**src/rtl/mem_access_unit.sv**
```systemverilog
// Memory-stage load/store unit: 16/32-bit accesses to a 16-bit data memory over req/ack.
// Optional watchdog per halfword access enabled by defining MAU_TIMEOUT_EN.
module mem_access_unit #(
  parameter int unsigned ADDR_W  = 32,
  parameter int unsigned MEM_AW  = 12,
  parameter int unsigned TIMEOUT = 15
) (
  input  logic              i_clk,
  input  logic              i_rst,
  input  logic              i_ex_valid,
  output logic              o_ex_ready,
  input  logic              i_mem_read,
  input  logic              i_mem_write,
  input  logic              i_wide,
  input  logic [ADDR_W-1:0] i_ex_addr,
  input  logic [31:0]       i_ex_wdata,
  output logic              o_dm_req,
  output logic              o_dm_we,
  output logic [MEM_AW-1:0] o_dm_addr,
  output logic [15:0]       o_dm_wdata,
  input  logic              i_dm_ack,
  input  logic [15:0]       i_dm_rdata,
  output logic              o_wb_valid,
  output logic [31:0]       o_wb_data,
  output logic              o_fault
);

  typedef enum logic [1:0] {StIdle, StLo, StHi, StDone} state_e;

  state_e            r_state, w_state_d;
  logic [MEM_AW-1:0] r_addr;
  logic [31:0]       r_wdata;
  logic              r_wide, r_write, r_fault;
  logic [15:0]       r_lo;
  logic [31:0]       r_wb_data;

  logic              w_accept, w_range_err, w_timeout, w_fault_d;
  logic [15:0]       w_lo_d;
  logic [31:0]       w_wb_data_d;

  if (TIMEOUT == 0 || MEM_AW >= ADDR_W) begin : g_param_err
    $error("mem_access_unit: invalid parameters");
  end

  assign o_ex_ready  = (r_state == StIdle) && i_rst;
  assign w_accept    = i_ex_valid && o_ex_ready;
  assign w_range_err = |i_ex_addr[ADDR_W-1:MEM_AW];

  always_comb begin
    w_state_d   = r_state;
    w_fault_d   = r_fault;
    w_lo_d      = r_lo;
    w_wb_data_d = r_wb_data;
    unique case (r_state)
      StIdle: begin
        if (w_accept) begin
          if (!i_mem_read && !i_mem_write) begin
            w_state_d   = StDone;
            w_fault_d   = 1'b0;
            w_wb_data_d = {{16{i_ex_wdata[15]}}, i_ex_wdata[15:0]};
          end else if ((i_mem_read && i_mem_write) || w_range_err) begin
            w_state_d   = StDone;
            w_fault_d   = 1'b1;
            w_wb_data_d = '0;
          end else begin
            w_state_d = StLo;
          end
        end
      end
      StLo: begin
        if (i_dm_ack) begin
          w_lo_d = i_dm_rdata;
          if (r_wide) begin
            w_state_d = StHi;
          end else begin
            w_state_d   = StDone;
            w_fault_d   = 1'b0;
            w_wb_data_d = r_write ? 32'd0 : {{16{i_dm_rdata[15]}}, i_dm_rdata};
          end
        end else if (w_timeout) begin
          w_state_d   = StDone;
          w_fault_d   = 1'b1;
          w_wb_data_d = '0;
        end
      end
      StHi: begin
        if (i_dm_ack) begin
          w_state_d   = StDone;
          w_fault_d   = 1'b0;
          w_wb_data_d = r_write ? 32'd0 : {i_dm_rdata, r_lo};
        end else if (w_timeout) begin
          w_state_d   = StDone;
          w_fault_d   = 1'b1;
          w_wb_data_d = '0;
        end
      end
      StDone: w_state_d = StIdle;
      default: w_state_d = StIdle;
    endcase
  end

  always_ff @(posedge i_clk) begin
    if (!i_rst) begin
      r_state   <= StIdle;
      r_addr    <= '0;
      r_wdata   <= '0;
      r_wide    <= 1'b0;
      r_write   <= 1'b0;
      r_fault   <= 1'b0;
      r_lo      <= '0;
      r_wb_data <= '0;
    end else begin
      r_state   <= w_state_d;
      r_fault   <= w_fault_d;
      r_lo      <= w_lo_d;
      r_wb_data <= w_wb_data_d;
      if (w_accept) begin
        r_addr  <= i_ex_addr[MEM_AW-1:0];
        r_wdata <= i_ex_wdata;
        r_wide  <= i_wide;
        r_write <= i_mem_write;
      end
    end
  end

`ifdef MAU_TIMEOUT_EN
  localparam int unsigned CntW = $clog2(TIMEOUT + 1);
  logic [CntW-1:0] r_cnt;

  // Restarts on every state change, so each halfword gets a fresh budget.
  always_ff @(posedge i_clk) begin
    if (!i_rst || (r_state != w_state_d)) begin
      r_cnt <= '0;
    end else if (o_dm_req) begin
      r_cnt <= r_cnt + CntW'(1);
    end
  end

  assign w_timeout = o_dm_req && (r_cnt == CntW'(TIMEOUT - 1));
`else
  assign w_timeout = 1'b0;
`endif

  always_comb begin
    o_dm_req   = 1'b0;
    o_dm_addr  = '0;
    o_dm_wdata = '0;
    unique case (r_state)
      StLo: begin
        o_dm_req   = 1'b1;
        o_dm_addr  = r_addr;
        o_dm_wdata = r_wdata[15:0];
      end
      StHi: begin
        o_dm_req   = 1'b1;
        o_dm_addr  = r_addr + MEM_AW'(1);
        o_dm_wdata = r_wdata[31:16];
      end
      default: ;
    endcase
  end

  assign o_dm_we    = o_dm_req && r_write;
  assign o_wb_valid = (r_state == StDone);
  assign o_wb_data  = r_wb_data;
  assign o_fault    = o_wb_valid && r_fault;

endmodule

```
**config.mk**
```make
export PLATFORM = asap7
export DESIGN_NAME = mem_access_unit
export DESIGN_NICKNAME = d
export VERILOG_FILES = /design/src/rtl/mem_access_unit.sv
export SDC_FILE = /design/constraint.sdc
export NUM_CORES = 1
export LEC_CHECK = 0
export ABC_AREA = 1
export BUFFER_PORTS_ARGS = -buffer_cell BUFx2_ASAP7_75t_R
export CAP_MARGIN = 20
export CORE_ASPECT_RATIO = 0.8
export CORE_MARGIN = 1
export CORE_UTILIZATION = 30
export CORNER = WC
export DETAILED_ROUTE_END_ITERATION = 8
export PLACE_DENSITY = 0.56
export SETUP_SLACK_MARGIN = 30.0
export SYNTH_ARGS = -nofsm -noshare
export SYNTH_HDL_FRONTEND = slang
export SYNTH_SLANG_ARGS = --single-unit
```
**constraint.sdc**
```tcl
# times in ps, capacitances in fF
create_clock -name i_clk -period 560 [get_ports i_clk]
set_input_delay 168 -clock i_clk [delete_from_list [all_inputs] [get_ports i_clk]]
set_output_delay 168 -clock i_clk [all_outputs]
set_load 1 [all_outputs]
```
==> results of run 1 <==
## through the flow
stage / setup WS (ps) / utilization (%) / TNS, ps / cells
2_1_floorplan: 65.9 / - / 0 / 704
3_3_place_gp: 35.0 / 34.9 / 0 / 917
3_5_place_dp: 33.0 / 34.9 / 0 / 917
4_1_cts: -49.1 / 38.2 / -764 / 966
5_1_grt: -71.1 / 38.7 / -1239 / 976
6_report: -45.1 / 38.7 / -677 / 976
## kinds of logic (layout without fill, tap and decap cells)
| group | after synthesis | count (layout) | share of synthesized area, % |
|---|---|---|---|
| and+or+nand+nor | 277 | 278 | 31.0 |
| AOI/OAI and AO/OA | 150 | 150 | 20.9 |
| DFF | 97 | 97 | 35.3 |
| buffers and inverters | 180 | 345 | 12.8 |
## power groups by stage
stage	combinational, mW	sequential [mW]	clock, mW
finish	0.317	0.239	0.111
global route	0.334	0.241	0.118
CTS	0.312	0.239	0.112
detailed placement	0.269	0.247	0
global placement	0.269	0.247	0
floorplan	0.220	0.242	0
## worst min path at each step
stage | startpoint | slack, ps | end | depth (start not counted)
after floorplan | o_wb_data[22] | 98 | o_wb_data[22] | 2
after global placement | o_wb_data[2] | 101 | o_wb_data[2] | 2
after detailed placement | o_wb_data[8] | 101 | o_wb_data[8] | 2
after CTS | i_ex_wdata[30] | 85 | r_wdata[30] | 2
after global routing | i_ex_wdata[21] | 80 | r_wdata[21] | 2
final | i_ex_wdata[30] | 90 | r_wdata[30] | 2
## what timing repair did
action / 4_1_cts / 5_1_grt
pin swaps: 14 / 11
hold buffers: 0 / 0
setup buffers: 29 / 10
gates cloned: 4 / 0
hold endpoints to repair: 0 / 0
gates resized for setup: 94 / 10
endpoints found under the setup margin: 32 / 43
## Yosys cell counts, drive strengths merged
library cell / count
BUF: 64
NOR2: 61
AOI22: 16
AO22: 16
NAND3: 4
AOI221: 1
AOI21: 5
INV: 116
OR3: 16
AND2: 58
AND3: 52
OAI21: 38
AO21: 50
NAND2: 85
OA21: 4
NOR3: 1
DFFHQN: 97
OA211: 20
## layout make-up
type                    instances  area share, %
well taps                     106           3.07
repair buffers                213           18.4
multi-input cells             428           42.4
clock buffers                  10           1.35
flip-flops and latches         97           28.1
inverters                     116           5.18
clock inverters                 6           1.55
## worst max-delay path: stages (launching register included)
cell	delay (ps)
DFFHQNx1	93
NOR2x1	37
NAND3x1	31
NOR2x1	29
NAND2x1	34
INVx1	26
NAND2x1	19
AND3x1	38
BUFx3	27
## state kept, by name, indices dropped and copies added (netlist names)
register	flops
r_fault	1
r_wdata	32
o_wb_data	32
r_state	2
r_lo	16
r_write	1
r_addr	12
r_wide	1
## metal layers
metal / up-vias / global-route usage [%] / wire, microns
M4: 76 / 3.37 / 190
M3: 284 / 12.1 / 829
M6: 0 / 0 / 0
M7: - / 0 / 0
M5: 0 / 2.07 / 72
M1: 2534 / - / -
M2: 3144 / 16.9 / 837
==> flow_summary.toml, run 1 <==
[sta]
fin_crit_sh_pct = 108
rsz0062_at_grt = "yes"
worstMarginPinSlew_ps = 256
min_period_ps = 605
slew_violations = 0
finalSetupViolations = 30
max_freq_ghz = 1.65
maxSlewHeadroom_pct = 20.0
postLayoutSetupSlackWorst_ps = -45.1
fin_hold_ws_ps = 89.8
fin_skew_ps = 9.60
hold_violations = 0

[clock_tree]
tritoncts = "done"
htree_levels = 3
clk_latency_ps = 105
clockBufferDepth = 2
clockRootBuffer = "BUFx4"
path_clk_slew_ps = 51
numCtsBuffers = 9
clock_sinks = 97

[setup_path]
cp-endpoint = "o_dm_addr[8]"
start_kind = "flop"
path_class = "reg -> out"
timing.rr.end = "o_wb_data[9]"
r2r.worst_path.cells = 12
worstPathArrival_ps = 437
r2r_setup_slack_ps = 35
crit_fanout = 4
cp-startpoint = "r_addr[5]"
cp-end-kind = "output pin"
crit_required_ps = 392
r2r-start = "r_state[1]"

[yosys]
ys_seq_area_share_pct = 35.3
synthDistinctLibCells = 26
synth_cells = 704
syn_nets = 791
synth.top_cell.area_share_pct = 35.3
synth_area_leaders = "DFFHQNx1, NAND2x1, AND2x2, NOR2x1, INVx1"
yosysTopAreaCell = "DFFHQNx1"
ys_warn_count = 1
avgSynthCellArea_sq_um = 0.114
synth_area_sq_um = 80.1
ys_ff_latch = 97

[placement]
io_buffers = 151
placed_cell_area_sq_um = 91.0
place_hpwl_microns = 1410
place_congestion = 0.538

[route]
dr.first_iter.drc_count = 113
dr_total_vias = 6038
wl_microns = 1930
vias_per_cell = 6.19
antenna_left = 0
drc = 0
routedWlPerCell_microns = 1.98
drtPass1Iterations = 3

[final_layout]
regArea_sq_um = 28.3
antennaDiodeCount = 0
nFillCells = 1284
final_nets = 952
drive_gt1_share_pct = 40.0
multi_input_area_sq_um = 42.6
final_common_cell = "BUFx2"
area_growth_pct = 25.7
final_cell_mix = "BUFx2, INVx1, DFFHQNx1, NAND2x1, AND2x2"
fin_area_sq_um = 101

[global_routing]
grt_max_degree = 62
grt_pass1_wl_microns = 2960
grt_pass1_vias = 5681
grt_overflow = 0
track_usage_pct = 6.97

[die]
die_w_microns = 20.3
ios = 152
start_util_pct = 30.8
fp-row-count = 53
die_height_microns = 16.6
fp.dieArea_sq_um = 337
core_area_sq_um = 260

[power]
p_leak_nw = 1300
intPower_uw = 423
power_uw = 666
p_sw_uw = 242
pwr-share-clk_pct = 16.6
power_density_mw_per_mm2 = 6620
p_sw_share_pct = 36.3
power_frac_comb_pct = 47.5
seqPwrFrac_pct = 35.9
ir_drop_mv = 1.69

[run_status]
failed_checks = "setup timing"
outcome = "finished with violations"

[worst_hold_path]
min_path_type = "in -> reg"

[job]
drv_cap = 0
(Power assumes the default switching activity.)
==> run 2: changes to the inputs <==
--- a/config.mk
+++ b/config.mk
@@ -12,9 +12,11 @@
 export CORE_MARGIN = 1
 export CORE_UTILIZATION = 30
 export CORNER = WC
+export CTS_CLUSTER_SIZE = 24
 export DETAILED_ROUTE_END_ITERATION = 8
 export PLACE_DENSITY = 0.56
 export SETUP_SLACK_MARGIN = 30.0
 export SYNTH_ARGS = -nofsm -noshare
 export SYNTH_HDL_FRONTEND = slang
 export SYNTH_SLANG_ARGS = --single-unit
+export TNS_END_PERCENT = 5
==> run 2 against run 1 <==
Effect of this change: the run still ends with setup timing unresolved; critical path depth did not move; setup slack got worse by 2.9 ps; core utilization down 2.2 points; wire length decreased by 4.0%; via count fell by 2.9%; non-clock buffer count is 33 lower; hold slack lost 0.82 ps.
==> flow_summary.toml, run 2 (same netlist as run 1, synthesis figures left out) <==
[final_layout]
final_common_cell = "BUFx2"
final_nets = 918
area_growth_pct = 18.6
stdcell_count = 942
antennaDiodeCount = 0
drive_gt1_share_pct = 35.0
final_cell_mix = "BUFx2, INVx1, DFFHQNx1, NAND2x1, AND2x2"

[route]
drc = 0
wl_m2_microns = 820
dr_total_vias = 5860
route.m3.wl_microns = 781
antenna_left = 0
vias_per_cell = 6.22
routedWlPerCell_microns = 1.97
route.m4.wl_microns = 176
wl_microns = 1850
drtPass1Iterations = 3
dr.first_iter.drc_count = 127

[job]
drv_cap = 0

[worst_hold_path]
min_path_type = "in -> reg"
hp-start = "i_ex_wdata[30]"

[setup_path]
critPathMaxStageDelay_ps = 93
cp_cell_sequence = "NOR2x1 > NAND3x1 > NOR2x1 > NAND2x1 > INVx1 > NAND2x1 > AND3x1 > BUFx3"
critPathSlowestCell = "DFFHQNx1"
crit_fanout = 4
worstPathArrival_ps = 440
cp-startpoint = "r_addr[5]"
path_class = "reg -> out"
cp-end-kind = "output pin"
start_kind = "flop"
crit_required_ps = 392
r2r-start = "r_state[1]"

[power]
p_leak_nw = 1140
power_density_mw_per_mm2 = 6550
p_sw_uw = 230
p_sw_share_pct = 36.9
ir_drop_mv = 1.55
power_frac_comb_pct = 43.9
seqPwrFrac_pct = 38.3
pwr-share-clk_pct = 17.7
intPower_uw = 391

[run_status]
outcome = "finished with violations"
failed_checks = "setup timing"

[die]
die_height_microns = 16.6
fp-row-count = 53
die_w_microns = 20.3
start_util_pct = 30.8
fp.dieArea_sq_um = 337
ios = 152
core_area_sq_um = 260

[sta]
finalSetupViolations = 30
worstMarginPinSlew_ps = 284
postLayoutSetupSlackWorst_ps = -48.0
rsz0062_at_grt = "yes"
fin_hold_ws_ps = 89.0
hold_violations = 0
slew_violations = 0
fin_skew_ps = 9.60
fin_crit_sh_pct = 109
max_freq_ghz = 1.64
maxSlewHeadroom_pct = 11.4
min_period_ps = 608

[clock_tree]
numCtsBuffers = 9
tritoncts = "done"
clk_latency_ps = 105
htree_levels = 3
clockRootBuffer = "BUFx4"
clock_sinks = 97
path_clk_slew_ps = 51
clockBufferDepth = 2

[placement]
place_congestion = 0.538
dp_cells = 917
place_hpwl_microns = 1410
io_buffers = 151

[global_routing]
grt_max_degree = 62
track_usage_pct = 6.75
grt_overflow = 0
grt_pass1_wl_microns = 2870
grt_pass1_vias = 5568
==> run 2: changes by cell type in the layout (fill, tap and decap cells not counted), moves of 2 or more <==
cell     change
BUFx12f      -2
AO22x1      +12
NAND2x1      +3
NAND2x2      -4
BUFx6f      -19
AO22x2      -12
BUFx3       -25
NOR2x2       -3
NOR2x1       +3
BUFx2       +16
==> run 2: metal layers <==
layer,global-route usage (%),vias to the layer above,part of all wire [%]
M1,-,2466,-
M4,3.37,77,9.5
M5,2.12,0,4.0
M3,11.7,273,42
M6,0,0,0
M2,16.1,3044,44
M7,0,-,0
==> run 2: power by group through the flow <==
stage / Clock [mW] / Sequential [mW] / Combinational (mW)
after CTS: 0.112 / 0.239 / 0.275
after detailed placement: 0 / 0.247 / 0.269
after global placement: 0 / 0.247 / 0.269
after floorplan: 0 / 0.242 / 0.220
final: 0.110 / 0.239 / 0.273
after global routing: 0.118 / 0.241 / 0.290
==> run 2: stage by stage <==
step	util [%]	power, mW	instance area, sq um	setup WS [ps]	TNS [ps]
5_1_grt	36.5	0.649	95.0	-73.4	-1343
4_1_cts	36.4	0.626	94.7	-53.5	-840
6_report	36.5	0.622	95.0	-48.0	-744
2_1_floorplan	-	0.463	80.1	65.9	0
3_5_place_dp	34.9	0.516	91.0	33.0	0
3_3_place_gp	34.9	0.516	91.0	35.0	0
==> run 2: worst max-delay path, delay by kind of cell (launching register included) <==
family	cells	cell delay, ps
DFF	1	93
buffers and inverters	2	54
and+or+nand+nor	6	189
==> run 2: cell type report <==
cell class | count | area, sq um
Sequential cell | 97 | 28.3
Tap cell | 106 | 3.09
Fill cell | 1300 | 165
Clock buffer | 10 | 1.36
Multi-Input combinational cell | 427 | 41.8
Inverter | 116 | 5.19
Clock inverter | 6 | 1.56
Timing Repair Buffer | 180 | 13.8
==> run 2: timing repair <==
action / 4_1_cts / 5_1_grt
resized for setup: 10 / 7
endpoints found under the setup margin: 32 / 33
pin swaps: 5 / 3
hold buffers: 0 / 0
setup buffers: 7 / 2
endpoints found under the hold margin: 0 / 0
==> run 2: worst paths after layout <==
| kind | to | slack, ps | cells past startpoint |
|---|---|---|---|
| min | r_wdata[30] | 89 | 2 |
| max | o_dm_addr[8] | -48 | 8 |
| min reg2reg | o_wb_data[11] | 101 | 2 |
| max reg2reg | o_wb_data[9] | 64 | 10 |
